<file path="src/rtl/axis_frame_gen_if.sv">
// rtl/axis_frame_gen_if.sv - AXI4-Stream video bundle between frame generator and sink
//
// Carries one pixel beat per transfer (tvalid && tready).
//   tdata  [DWID-1:0] pixel data
//   tuser             start-of-frame (pixel 0, line 0)
//   tlast             end-of-line
//   tvalid            beat valid
//   tready            sink ready
// master modport: the generator side; slave modport: the sink side.

interface axis_frame_gen_if #(
   parameter int DWID = 24
) ();
   logic [DWID-1:0] tdata;
   logic            tuser;
   logic            tlast;
   logic            tvalid;
   logic            tready;

   modport master (output tdata, output tuser, output tlast, output tvalid, input tready);
   modport slave  (input tdata, input tuser, input tlast, input tvalid, output tready);
endinterface

</file>
<file path="src/rtl/axis_frame_gen.sv">
// rtl/axis_frame_gen.sv - AXI4-Stream video frame generator (VACT lines x HACT pixels)
//
// Emits frames with TUSER on the first pixel of a frame and TLAST on the last
// pixel of each line, separated by HBLANK idle cycles between lines and VBLANK
// idle cycles after each frame. Honours TREADY back-pressure; every output is
// driven straight from a flop.
//
// Optional feature macro: AXIS_FRAME_GEN_PATTERN_EN
//   defined   : TDATA = {line[11:0], pixel[11:0]} zero-extended to DWID
//   undefined : TDATA = COLOR zero-extended to DWID
//
// Ports:
//   ACLK       in   clock, rising edge
//   ARESETN    in   synchronous active-low reset
//   ENABLE     in   start/continue frame generation (sampled in IDLE and at end of VGAP)
//   AXIS       master modport of axis_frame_gen_if (tdata/tuser/tlast/tvalid out, tready in)
//   BUSY       out  high in any state other than IDLE
//   FRAME_CNT  out  completed frames, wraps 255 -> 0

module axis_frame_gen #(
   parameter int          DWID   = 24,
   parameter int          HACT   = 1920,
   parameter int          VACT   = 1080,
   parameter int          HBLANK = 280,
   parameter int          VBLANK = 45,
   parameter logic [23:0] COLOR  = 24'h808080
) (
   input  logic                     ACLK,
   input  logic                     ARESETN,
   input  logic                     ENABLE,
   axis_frame_gen_if.master         AXIS,
   output logic                     BUSY,
   output logic [7:0]               FRAME_CNT
);

   localparam logic [1:0] S_IDLE = 2'd0;
   localparam logic [1:0] S_LINE = 2'd1;
   localparam logic [1:0] S_HGAP = 2'd2;
   localparam logic [1:0] S_VGAP = 2'd3;

   localparam logic [11:0] PIX_LAST  = 12'(HACT - 1);
   localparam logic [11:0] LINE_LAST = 12'(VACT - 1);
   // Gap terminal counts; unused when the corresponding blank is 0.
   localparam logic [15:0] HGAP_LAST = 16'((HBLANK > 0) ? HBLANK - 1 : 0);
   localparam logic [15:0] VGAP_LAST = 16'((VBLANK > 0) ? VBLANK - 1 : 0);

   logic [1:0]      state_q, state_d;
   logic [11:0]     pixel_q, pixel_d;
   logic [11:0]     line_q, line_d;
   logic [15:0]     gap_q, gap_d;
   logic [7:0]      frame_cnt_q, frame_cnt_d;

   logic            tvalid_q, tvalid_d;
   logic            tuser_q, tuser_d;
   logic            tlast_q, tlast_d;
   logic [DWID-1:0] tdata_q, tdata_d;
   logic            busy_q, busy_d;

   logic            line_beat;
   logic [DWID-1:0] pix_val;

   // Next-state logic. In LINE tvalid_q is always 1, so tready alone marks a transfer.
   always_comb begin
      state_d     = state_q;
      pixel_d     = pixel_q;
      line_d      = line_q;
      gap_d       = gap_q;
      frame_cnt_d = frame_cnt_q;
      case (state_q)
         S_IDLE: begin
            if (ENABLE) begin
               state_d = S_LINE;
               pixel_d = '0;
               line_d  = '0;
            end
         end
         S_LINE: begin
            if (AXIS.tready) begin
               if (pixel_q == PIX_LAST) begin
                  pixel_d = '0;
                  gap_d   = '0;
                  if (line_q == LINE_LAST) begin
                     frame_cnt_d = frame_cnt_q + 8'd1;
                     line_d      = '0;
                     // With no vertical blank the continue/stop decision is taken right here.
                     if (VBLANK != 0) state_d = S_VGAP;
                     else if (ENABLE) state_d = S_LINE;
                     else             state_d = S_IDLE;
                  end else begin
                     line_d  = line_q + 12'd1;
                     state_d = (HBLANK != 0) ? S_HGAP : S_LINE;
                  end
               end else begin
                  pixel_d = pixel_q + 12'd1;
               end
            end
         end
         S_HGAP: begin
            if (gap_q == HGAP_LAST) state_d = S_LINE;
            else                    gap_d   = gap_q + 16'd1;
         end
         S_VGAP: begin
            if (gap_q == VGAP_LAST) state_d = ENABLE ? S_LINE : S_IDLE;
            else                    gap_d   = gap_q + 16'd1;
         end
         default: state_d = S_IDLE;
      endcase
   end

`ifdef AXIS_FRAME_GEN_PATTERN_EN
   assign pix_val = DWID'({line_d, pixel_d});
`else
   assign pix_val = DWID'(COLOR);
`endif

   // Outputs are derived from the next state so they land in the same cycle as
   // the state they describe; a stalled beat recomputes identical values.
   always_comb begin
      line_beat = (state_d == S_LINE);
      tvalid_d  = line_beat;
      tuser_d   = line_beat && (pixel_d == 12'd0) && (line_d == 12'd0);
      tlast_d   = line_beat && (pixel_d == PIX_LAST);
      tdata_d   = line_beat ? pix_val : '0;
      busy_d    = (state_d != S_IDLE);
   end

   always_ff @(posedge ACLK) begin
      if (!ARESETN) begin
         state_q     <= S_IDLE;
         pixel_q     <= '0;
         line_q      <= '0;
         gap_q       <= '0;
         frame_cnt_q <= '0;
         tvalid_q    <= 1'b0;
         tuser_q     <= 1'b0;
         tlast_q     <= 1'b0;
         tdata_q     <= '0;
         busy_q      <= 1'b0;
      end else begin
         state_q     <= state_d;
         pixel_q     <= pixel_d;
         line_q      <= line_d;
         gap_q       <= gap_d;
         frame_cnt_q <= frame_cnt_d;
         tvalid_q    <= tvalid_d;
         tuser_q     <= tuser_d;
         tlast_q     <= tlast_d;
         tdata_q     <= tdata_d;
         busy_q      <= busy_d;
      end
   end

   assign AXIS.tvalid = tvalid_q;
   assign AXIS.tuser  = tuser_q;
   assign AXIS.tlast  = tlast_q;
   assign AXIS.tdata  = tdata_q;
   assign BUSY        = busy_q;
   assign FRAME_CNT   = frame_cnt_q;

endmodule

</file>
<file path="src/flat_wrapper.sv">
// flat-port wrapper written by rule: the top's interface ports become plain ports
module axis_frame_gen_flat 
#(
   parameter int          DWID   = 24,
   parameter int          HACT   = 1920,
   parameter int          VACT   = 1080,
   parameter int          HBLANK = 280,
   parameter int          VBLANK = 45,
   parameter logic [23:0] COLOR  = 24'h808080
)
  (ACLK, ARESETN, ENABLE, BUSY, FRAME_CNT, AXIS_tdata, AXIS_tuser, AXIS_tlast, AXIS_tvalid, AXIS_tready);
  axis_frame_gen_if #(.DWID(DWID)) AXIS_i ();
  input  logic ACLK;
  input  logic ARESETN;
  input  logic ENABLE;
  output logic BUSY;
  output logic [7:0] FRAME_CNT;
  output wire logic [$bits(AXIS_i.tdata)-1:0] AXIS_tdata;
  output wire logic [$bits(AXIS_i.tuser)-1:0] AXIS_tuser;
  output wire logic [$bits(AXIS_i.tlast)-1:0] AXIS_tlast;
  output wire logic [$bits(AXIS_i.tvalid)-1:0] AXIS_tvalid;
  input wire logic [$bits(AXIS_i.tready)-1:0] AXIS_tready;
  assign AXIS_tdata = AXIS_i.tdata;
  assign AXIS_tuser = AXIS_i.tuser;
  assign AXIS_tlast = AXIS_i.tlast;
  assign AXIS_tvalid = AXIS_i.tvalid;
  assign AXIS_i.tready = AXIS_tready;
  axis_frame_gen #(.DWID(DWID), .HACT(HACT), .VACT(VACT), .HBLANK(HBLANK), .VBLANK(VBLANK), .COLOR(COLOR)) u_core (.ACLK(ACLK), .ARESETN(ARESETN), .ENABLE(ENABLE), .AXIS(AXIS_i), .BUSY(BUSY), .FRAME_CNT(FRAME_CNT));
endmodule
</file>
<file path="config.mk">
export PLATFORM = asap7
export DESIGN_NAME = axis_frame_gen_flat
export DESIGN_NICKNAME = d
export VERILOG_FILES = /design/src/rtl/axis_frame_gen_if.sv /design/src/rtl/axis_frame_gen.sv /design/src/flat_wrapper.sv
export SDC_FILE = /design/constraint.sdc
export NUM_CORES = 1
export LEC_CHECK = 0
export BUFFER_PORTS_ARGS = -buffer_cell BUFx2_ASAP7_75t_R
export CORE_MARGIN = 1
export CORE_UTILIZATION = 35
export CORNER = TC
export DETAILED_ROUTE_END_ITERATION = 10
export PLACE_DENSITY = 0.51
export SYNTH_ARGS = -nofsm -noshare
export SYNTH_HDL_FRONTEND = slang
export SYNTH_SLANG_ARGS = --single-unit
export TNS_END_PERCENT = 50
</file>
<file path="constraint.sdc">
# times in ps, capacitances in fF
create_clock -name ACLK -period 450 [get_ports ACLK]
set_input_delay 90 -clock ACLK [delete_from_list [all_inputs] [get_ports ACLK]]
set_output_delay 90 -clock ACLK [all_outputs]
set_load 5 [all_outputs]
</file>
==> results of run 1 <==
[stage by stage]
| step | power [mW] | utilization (%) |
|---|---|---|
| 2_1_floorplan | 0.174 | - |
| 3_3_place_gp | 0.174 | 37.7 |
| 3_5_place_dp | 0.173 | 37.7 |
| 4_1_cts | 0.238 | 38.2 |
| 5_1_grt | 0.243 | 38.2 |
| 6_report | 0.234 | 38.2 |
[kinds of logic after synthesis]
logic type	after synthesis
flip-flops	54
buffers and inverters	88
AO/OA/AOI/OAI	67
AND/OR/NAND/NOR	178
other	1
XOR/XNOR	9
[per-layer routing]
metal	track usage, %	vias up	part of all wire [%]
M1	-	1333	-
M2	13.3	1697	44
M3	11.4	122	46
M4	2.33	29	7.3
M5	1.63	0	2.8
M6	0	0	0
M7	0	-	0
[final cells by class]
| cell class | count | share of cell area, % |
|---|---|---|
| clock buffer | 7 | 1.32 |
| inverter | 46 | 4.04 |
| multi-input combinational | 254 | 51.9 |
| sequential | 54 | 31.6 |
| tap | 84 | 4.92 |
| tie | 21 | 1.84 |
| timing repair buffer | 28 | 4.39 |
[synth_stat cells, drive strengths merged, types with 2 or more instances]
| cell | count |
|---|---|
| AND5 | 8 |
| OR4 | 9 |
| OAI21 | 13 |
| NOR3 | 3 |
| AO31 | 2 |
| OA211 | 8 |
| OR5 | 7 |
| XNOR2 | 3 |
| AOI21 | 6 |
| OA21 | 20 |
| AND4 | 12 |
| AO21 | 14 |
| OR2 | 12 |
| NAND2 | 19 |
| NAND3 | 2 |
| BUF | 42 |
| AND2 | 23 |
| DFFHQN | 54 |
| NOR2 | 27 |
| OR3 | 29 |
| XOR2 | 6 |
| INV | 46 |
| AND3 | 27 |
[how the worst min path moves through the flow]
stage,cells past startpoint,slack [ps],endpoint
2_1_floorplan,1,55,u_core.gap_q[5]$_SDFFE_PN0P_
3_3_place_gp,1,57,u_core.gap_q[5]$_SDFFE_PN0P_
3_5_place_dp,1,57,u_core.gap_q[5]$_SDFFE_PN0P_
4_1_cts,1,56,u_core.gap_q[5]$_SDFFE_PN0P_
5_1_grt,1,59,u_core.gap_q[5]$_SDFFE_PN0P_
6_report,1,56,u_core.gap_q[5]$_SDFFE_PN0P_
[registers in the layout, indices dropped and copies added (netlist names)]
signal             cells
u_core.pixel_q        12
u_core.AXIS.tlast      1
u_core.state_q         2
u_core.gap_q          16
u_core.BUSY            1
u_core.AXIS.tuser      1
u_core.line_q         12
u_core.AXIS.tdata      1
u_core.FRAME_CNT       8
[power by group through the flow]
| stage | sequential, mW | clock [mW] | combinational [mW] |
|---|---|---|---|
| after floorplan | 0.149 | 0 | 0.0250 |
| after global placement | 0.149 | 0 | 0.0246 |
| after detailed placement | 0.149 | 0 | 0.0245 |
| after CTS | 0.143 | 0.0704 | 0.0246 |
| after global routing | 0.143 | 0.0745 | 0.0257 |
| final | 0.143 | 0.0670 | 0.0245 |
==> summary.txt, run 1 <==
Outcome
  • Status: complete, no violations

Synth
  • Mean area per synthesized cell: about 0.12 µm²
  • Post-synthesis xor/xnor area fraction: ~3.1%
  • Count of cell types in the netlist: 36
  • Compound-Gate Fraction of Synth Area: 15.9%
  • Simple-Gate Fraction of Synth Area: 36.1%
  • Synthesized instance count: roughly 400
  • Adder-cell share of the synthesized area: 0%
  • Synth top area cells: DFFHQNx1, BUFx2, OR3x1, AND3x1, NOR2x1
  • Cell Area, Synth: between 40 and 50 µm²
  • Share of the synthesized area in the top cell type: 33.6%
  • Area leader, netlist: DFFHQNx1
  • Synth Flop Type: DFFHQNx1
  • Main combinational cell family by area after synthesis: simple AND/OR/NAND/NOR gates
  • Seq/Total Area, Yosys: 33.6%
  • Yosys warning count: 1
  • Flops & latches, synth: between 50 and 60
  • Asr flop ratio synth: 0%

Drt
  • DRC viols: 0
  • Vias: approximately 3.2k
  • Wl on M2: 369 µm
  • DR vias/cell: around 6.4
  • Drt first pass iters: 2
  • WL M4: a little over 60 µm
  • Post-DRT Antenna Nets: 0
  • WL/cell: about 1.7 µm
  • DRT iter0 DRCs: 70
  • Routed wire length: about 850 µm
  • WL M3: between 300 and 400 µm

Die
  • IO Count: 40
  • Starting Density: between 30 and 40%
  • Die W: ~14 µm
  • Core area: 130 µm²
  • Die height: ~14 µm
  • Die area: 184 µm²
  • Number of cell rows: 42

Clock network
  • Post-CTS Resized: 0
  • Hold buffer count at cts: 0
  • CTS tree: done
  • Clock Latency Late Sink: around 60 ps
  • Max Root-Sink Buffers: 2
  • Sink Count: 54
  • Clock Pin Slew Worst Setup and Hold Paths: approximately 29 ps
  • Setup Fix Bufs, Post-CTS: 0
  • CTS H-tree lvls: 2
  • Clock root buffer: BUFx4
  • CTS Buf Count: 5

Final layout
  • # diodes: 0
  • Most frequent cells in the layout: DFFHQNx1, INVx1, OR3x1
  • Fin cells: 494
  • Final #Nets: 414
  • Filler instances: between 600 and 700
  • Fraction of layout cells with a size suffix above 1: a little over a quarter
  • Most common cell after layout, fill and taps aside: DFFHQNx1
  • Post-route cell area: between 40 and 50 µm²
  • Footprint of the multi-input gates: about 26 µm²
  • Area grow syn2layout: 6.31%
  • Reg area: between 15 and 20 µm²

Timing
  • Final worst slack: between 30 and 40 ps
  • Clk_skew: 4.41 ps
  • Final setup fails: 0
  • Min Clock Period, post-route: around 410 ps
  • Slew @ Worst Pin: approximately 89 ps
  • Peak Freq: roughly 2400 MHz
  • Tcrit/Tclk final: roughly 90%
  • RSZ-0062 raised after global routing: no
  • Final Hold Fails: 0
  • Hold_ws: 56.0 ps
  • Worst rel slew slack: 72.1%
  • Number of slew-limit violations in the final report: 0
  • Post-Route Setup TNS: 0 ps

Placement
  • Pre-CTS WS: approximately 29 ps
  • DP Cell Count: between 400 and 500
  • # port buffers: 18
  • Global placer's final weighted congestion: between 0.5 and 0.6
  • Hpwl dp: around 650 µm
  • Placed inst area: roughly 50 µm²

GRT
  • Largest net degree at the start of global routing: 25
  • First-pass GRT wire length: 1370 µm
  • Total gr overflow: 0
  • Vias in the first global route: approximately 3.1k
  • Gr usage total: 5.86%

Worst setup path
  • Critical-path top delay cell: DFFHQNx1
  • Reg2reg path depth: 8
  • CP startpoint: u_core.pixel_q[2]$_SDFF_PN0_
  • CP max stage delay: between 70 and 80 ps
  • Crit-path max FO: 10
  • Crit path to: u_core.gap_q[15]$_SDFFE_PN0P_
  • Worst path top cell family by delay: simple AND/OR/NAND/NOR gates
  • Cell-by-cell trace of the critical path: OR3x1, OR5x1, OR3x1, AO31x2, OR3x1, OR3x1, XOR2x2, AND2x4
  • FF-to-FF setup slack: roughly 40 ps
  • CP startpoint kind: flip-flop
  • Critical path depth: 8
  • RR Startpoint: u_core.pixel_q[2]$_SDFF_PN0_
  • Worst Path Buf+Inv: 0
  • Reg2reg end: u_core.gap_q[15]$_SDFFE_PN0P_
  • CP dominant cell by count: OR3x1
  • CP endpoint kind: flip-flop
  • Setup CP Type: reg2reg
  • Worst Path Required: 499 ps
  • Data arrival, critical path: approximately 460 ps

Power
  • Sw Pwr: 60.6 µW
  • Maximum vdd drop: about 1600 µV
  • Sequential share of power: around three fifths
  • Sw frac: about a quarter
  • Leakage: 46.3 nW
  • Pwr/cell area: between 4000 and 5000 nW/µm²
  • Clock Power Share: between 20 and 30%
  • Internal: 174 µW
  • Part of the power in combinational logic: about a tenth

Min path
  • Hold path start: u_core.gap_q[5]$_SDFFE_PN0P_
  • Min-delay worst type: reg2reg

Run
  • Max-Cap Viols: 0
(Power assumes the default switching activity.)
==> run 2: changes to the inputs <==
Settings changed: PLACE_DENSITY 0.51 to 0.53.
Clock period 450 ps to 350 ps, I/O delays scaled along.
==> summary.txt, run 2 (synthesis gave the netlist of run 1 again) <==
Outcome
  • Status: complete, but fails checks
  • Failing checks: negative setup slack

Final layout
  • Final #Nets: around 500
  • # diodes: 0
  • Fin cells: around 570
  • Area grow syn2layout: 22.0%
  • Fraction of layout cells with a size suffix above 1: around two fifths
  • Final Util: between 40 and 50%
  • Most common cell after layout, fill and taps aside: BUFx3
  • Most frequent cells in the layout: BUFx3, DFFHQNx1, INVx1
  • Largest registers: u_core.gap_q (16), u_core.line_q (12), u_core.pixel_q (12)
  • Top reg by flops: u_core.gap_q
  • Max reg flops: 16

Clock network
  • CTS Buf Count: 5
  • Max Root-Sink Buffers: 2
  • Sink Count: 54
  • Clock Latency Late Sink: 60 ps
  • CTS H-tree lvls: 2
  • CTS tree: done
  • Hold buffer count at cts: 0
  • Clock root buffer: BUFx4
  • Clock Pin Slew Worst Setup and Hold Paths: 29 ps

Drt
  • Routed wire length: about 930 µm
  • DRT iter0 DRCs: between 80 and 90
  • DRC viols: 0
  • DR vias/cell: between 6 and 7
  • Post-DRT Antenna Nets: 0
  • WL/cell: around 1.6 µm
  • Vias: ~3.5k
  • Drt first pass iters: 3

Timing
  • Number of slew-limit violations in the final report: 0
  • Final worst slack: -8.33 ps
  • Final setup fails: 3
  • Worst rel slew slack: around four fifths
  • Min Clock Period, post-route: around 360 ps
  • Final Hold Fails: 0
  • Peak Freq: ~2800 MHz
  • Tcrit/Tclk final: 102%
  • Clk_skew: 3.71 ps
  • Slew @ Worst Pin: around 60 ps
  • RSZ-0062 raised after global routing: yes
  • Post-Route Setup TNS: -14.6 ps
  • Hold_ws: 25.8 ps

Power
  • Sw Pwr: 82.2 µW
  • Sequential share of power: just under 60%
  • Internal: between 200 and 250 µW
  • Leakage: 62.7 nW
  • Maximum vdd drop: between 2000 and 2500 µV
  • Part of the power in combinational logic: 11.4%
  • Pwr/cell area: 5410 nW/µm²
  • Clock Power Share: 29.4%
  • Sw frac: 26.6%

Die
  • Die height: between 10 and 15 µm
  • Number of cell rows: between 40 and 50
  • IO Count: 40
  • Die W: 13.6 µm
  • Core area: around 130 µm²
  • Die area: around 180 µm²
  • Starting Density: ~36%

GRT
  • Largest net degree at the start of global routing: 24
  • First-pass GRT wire length: approximately 1500 µm
  • Gr usage total: under 10%
  • Vias in the first global route: 3320
  • Total gr overflow: 0

Worst setup path
  • CP endpoint kind: flip-flop
  • CP startpoint kind: flip-flop
  • Worst path top cell family by delay: simple AND/OR/NAND/NOR gates
  • CP dominant cell by count: OR3x1
  • Data arrival, critical path: about 400 ps
  • Critical-path top delay cell: DFFHQNx1
  • Worst Path Required: between 400 and 500 ps
  • CP max stage delay: approximately 60 ps
  • Worst Path Buf+Inv: 4
  • Cell-by-cell trace of the critical path: OR3x1, OR5x1, BUFx3, BUFx6f, BUFx6f, OR3x1, INVx1, OR3x1, AND2x2, AND4x1, AND4x2
  • Crit-path max FO: 6
  • Setup CP Type: reg2reg

Placement
  • Global placer's final weighted congestion: ~0.59
  • DP Cell Count: 552
  • # port buffers: 18
  • Hpwl dp: roughly 700 µm
  • Pre-CTS WS: -28.7 ps

Min path
  • Min-delay worst type: in2reg

Run
  • Max-Cap Viols: 0
==> run 2: changes by cell type in the layout (fill, tap and decap cells not counted), sizes merged <==
cell / delta
BUF: +77
INV: +1
==> run 2: final timing paths <==
| kind | from | end | slack (ps) | cells past startpoint |
|---|---|---|---|---|
| min reg2reg | u_core.gap_q[5]$_SDFFE_PN0P_ | u_core.gap_q[5]$_SDFFE_PN0P_ | 57 | 1 |
| max | u_core.pixel_q[3]$_SDFF_PN0_ | u_core.AXIS.tuser$_SDFF_PN0_ | -8 | 11 |
| max reg2reg | u_core.pixel_q[3]$_SDFF_PN0_ | u_core.AXIS.tuser$_SDFF_PN0_ | -8 | 11 |
| min | ARESETN | u_core.pixel_q[1]$_SDFF_PN0_ | 26 | 2 |
==> run 2: cell type report <==
type,count,area [µm²]
inverters,46,2.01
flip-flops and latches,54,15.7
well taps,84,2.45
clock buffers,7,0.656
tie cells,21,0.919
multi-input cells,254,26.2
fillers,665,73.2
repair buffers,105,9.19
clock inverters,1,0.0729
==> run 2: layer usage <==
metal	wire [µm]	vias up	track usage (%)
M1	-	1489	-
M2	418	1870	15.5
M3	424	148	12.1
M4	67	23	1.87
M5	24	0	1.77
M6	0	0	0
M7	0	-	0
==> run 2: timing repair <==
item / 4_1_cts / 5_1_grt
pin swaps: 6 / 11
endpoints found under the setup margin: 10 / 10
resized for setup: 3 / 6
setup buffers: 7 / 5
==> run 2: per-stage QoR <==
step	total power, mW	area (µm²)
5_1_grt	0.320	57.2
3_3_place_gp	0.226	54.9
2_1_floorplan	0.224	47.8
3_5_place_dp	0.226	54.9
4_1_cts	0.312	56.5
6_report	0.309	57.2
==> run 2: power groups by stage <==
| stage | Sequential, mW | Combinational, mW | Clock [mW] |
|---|---|---|---|
| 6_report | 0.183 | 0.0354 | 0.0909 |
| 5_1_grt | 0.183 | 0.0372 | 0.0995 |
| 4_1_cts | 0.183 | 0.0355 | 0.0937 |
| 3_5_place_dp | 0.191 | 0.0353 | 0 |
| 3_3_place_gp | 0.191 | 0.0353 | 0 |
| 2_1_floorplan | 0.191 | 0.0322 | 0 |
==> run 3: changes to the inputs <==
--- a/config.mk
+++ b/config.mk
@@ -9,6 +9,7 @@
 export CORE_MARGIN = 1
-export CORE_UTILIZATION = 35
+export CORE_UTILIZATION = 55
 export CORNER = TC
+export CTS_BUF_LIST = BUFx4_ASAP7_75t_R
 export DETAILED_ROUTE_END_ITERATION = 10
-export PLACE_DENSITY = 0.53
+export PLACE_DENSITY = 0.77
 export SYNTH_ARGS = -nofsm -noshare
==> constraint.sdc (replaced) <==
# times in ps, capacitances in fF
create_clock -name ACLK -period 350 [get_ports ACLK]
set_input_delay 17.5 -clock ACLK [delete_from_list [all_inputs] [get_ports ACLK]]
set_output_delay 17.5 -clock ACLK [all_outputs]
set_load 5 [all_outputs]
==> summary.txt, run 3 (synthesis gave the netlist of run 1 again) <==
Final layout
  • Final Util: between 60% and 70%
  • Largest registers: u_core.gap_q (16), u_core.line_q (12), u_core.pixel_q (12)
  • Area grow syn2layout: 20.4%
  • Fin cells: roughly 550
  • Max reg flops: 16
  • Reg area: about 16 µm²
  • Fraction of layout cells with a size suffix above 1: about two fifths
  • Most frequent cells in the layout: BUFx3, DFFHQNx1, INVx1
  • Most common cell after layout, fill and taps aside: BUFx3
  • Top reg by flops: u_core.gap_q
  • Final #Nets: between 400 and 500
  • Filler instances: 459
  • # diodes: 0
  • Footprint of the multi-input gates: 26.3 µm²

Timing
  • Min Clock Period, post-route: about 350 ps
  • RSZ-0062 raised after global routing: yes
  • Peak Freq: about 2800 MHz
  • Tcrit/Tclk final: 101%
  • Final worst slack: -4.95 ps
  • Worst rel slew slack: between 70% and 80%
  • Number of slew-limit violations in the final report: 0
  • Final Hold Fails: 0
  • Final setup fails: 2
  • Post-Route Setup TNS: -6.10 ps
  • Clk_skew: 4.55 ps
  • Slew @ Worst Pin: between 90 and 100 ps

Power
  • Internal: between 200 and 250 µW
  • Final Power: approximately 320 µW
  • Pwr/cell area: around 5600 nW/µm²
  • Sw frac: between 20% and 30%
  • Sw Pwr: 90.3 µW
  • Part of the power in combinational logic: between 10% and 20%
  • Sequential share of power: 57.9%
  • Leakage: 61.4 nW
  • Maximum vdd drop: approximately 2600 µV
  • Clock Power Share: a little under a third

Clock network
  • Max Root-Sink Buffers: 2
  • CTS H-tree lvls: 2
  • CTS Buf Count: 5
  • CTS tree: done
  • Clock Latency Late Sink: a little over 60 ps
  • Sink Count: 54
  • Clock Pin Slew Worst Setup and Hold Paths: approximately 32 ps
  • Clock root buffer: BUFx4
  • Hold buffer count at cts: 0

Die
  • IO Count: 40
  • Core area: slightly above 80 µm²
  • Die W: ~11 µm
  • Die height: approximately 11 µm
  • Starting Density: between 50% and 60%
  • Number of cell rows: 33
  • Die area: between 100 and 150 µm²

Worst setup path
  • RR Startpoint: u_core.line_q[2]$_SDFF_PN0_
  • Worst Path Required: roughly 400 ps
  • Crit-path max FO: 5
  • Data arrival, critical path: about 400 ps
  • FF-to-FF setup slack: -5 ps
  • Reg2reg end: u_core.AXIS.tuser$_SDFF_PN0_
  • Setup CP Type: reg2reg
  • Crit path to: u_core.AXIS.tuser$_SDFF_PN0_
  • CP endpoint kind: flip-flop
  • Reg2reg path depth: 8
  • CP startpoint: u_core.line_q[2]$_SDFF_PN0_
  • CP startpoint kind: flip-flop

GRT
  • Total gr overflow: 0
  • Gr usage total: 8.89%
  • Largest net degree at the start of global routing: 25
  • Vias in the first global route: about 3.3k
  • First-pass GRT wire length: approximately 1500 µm

Drt
  • Vias: 3546
  • DR vias/cell: 6.48
  • Post-DRT Antenna Nets: 0
  • DRC viols: 0
  • WL M4: around 73 µm
  • DRT iter0 DRCs: between 100 and 150
  • WL M3: 450 µm
  • Wl on M2: between 300 and 400 µm
  • Routed wire length: 896 µm
  • WL/cell: roughly 1.6 µm
  • Drt first pass iters: 4

Placement
  • Hpwl dp: about 700 µm
  • Pre-CTS WS: -19.9 ps
  • # port buffers: 18
  • Global placer's final weighted congestion: ~0.61
  • DP Cell Count: approximately 530

Run
  • Max-Cap Viols: 0

Outcome
  • Failing checks: negative setup slack
  • Status: complete, but fails checks

Min path
  • Min-delay worst type: in2reg
[run 3: worst min-delay path by stage]
| stage | endpoint | depth (start not counted) | slack, ps | start |
|---|---|---|---|---|
| after detailed placement | u_core.gap_q[5]$_SDFFE_PN0P_ | 1 | 58 | u_core.gap_q[5]$_SDFFE_PN0P_ |
| after global routing | u_core.FRAME_CNT[4]$_SDFFE_PN0P_ | 2 | 4 | ARESETN |
| after CTS | u_core.FRAME_CNT[4]$_SDFFE_PN0P_ | 2 | 4 | ARESETN |
| after global placement | u_core.gap_q[5]$_SDFFE_PN0P_ | 1 | 56 | u_core.gap_q[5]$_SDFFE_PN0P_ |
| final | u_core.FRAME_CNT[4]$_SDFFE_PN0P_ | 2 | 5 | ARESETN |
| after floorplan | u_core.pixel_q[1]$_SDFF_PN0_ | 1 | 21 | ARESETN |
[run 3: power by group through the flow]
stage          Sequential, mW  Combinational, mW  Clock (mW)
2_1_floorplan           0.191             0.0322           0
3_3_place_gp            0.191             0.0340           0
3_5_place_dp            0.191             0.0343           0
4_1_cts                 0.183             0.0345      0.0993
5_1_grt                 0.183             0.0360       0.105
6_report                0.183             0.0347      0.0980
[run 3: routing by layer]
layer  global-route usage, %  share of wire [%]  up-vias
M1                         -                  -     1475
M2                      19.5                 38     1852
M3                      18.9                 50      185
M4                      2.23                8.1       34
M5                      2.21                3.6        0
M6                         0                  0        0
M7                         0                  0        -
[run 3: cell type report]
| type | count | share of cell area (%) |
|---|---|---|
| Clock inverter | 3 | 0.930 |
| Timing Repair Buffer | 98 | 15.0 |
| Multi-Input combinational cell | 254 | 46.6 |
| Clock buffer | 5 | 0.904 |
| Sequential cell | 54 | 27.9 |
| Tap cell | 66 | 3.41 |
| Inverter | 46 | 3.57 |
| Tie cell | 21 | 1.63 |
[run 3: per-stage QoR]
stage | hold slack (ps) | area, µm²
floorplan | 21.3 | 47.8
global placement | 56.5 | 53.9
detailed placement | 58.0 | 53.9
CTS | 3.83 | 56.0
global route | 3.82 | 56.4
finish | 5.36 | 56.4
[run 3: worst max-delay path, stage by stage (launching register included)]
cell and delay (ps):
DFFHQNx1 66, OR4x2 51, OR3x2 44, OR5x1 50
NAND3x1 17, OA21x2 25, AND4x1 30, AND4x1 29
AND4x2 33
[run 3: timing repair]
action                                  CTS  global route
gates resized for setup                   4             2
setup buffers                             9             2
endpoints found under the setup margin   13            12
pin swaps                                14            10
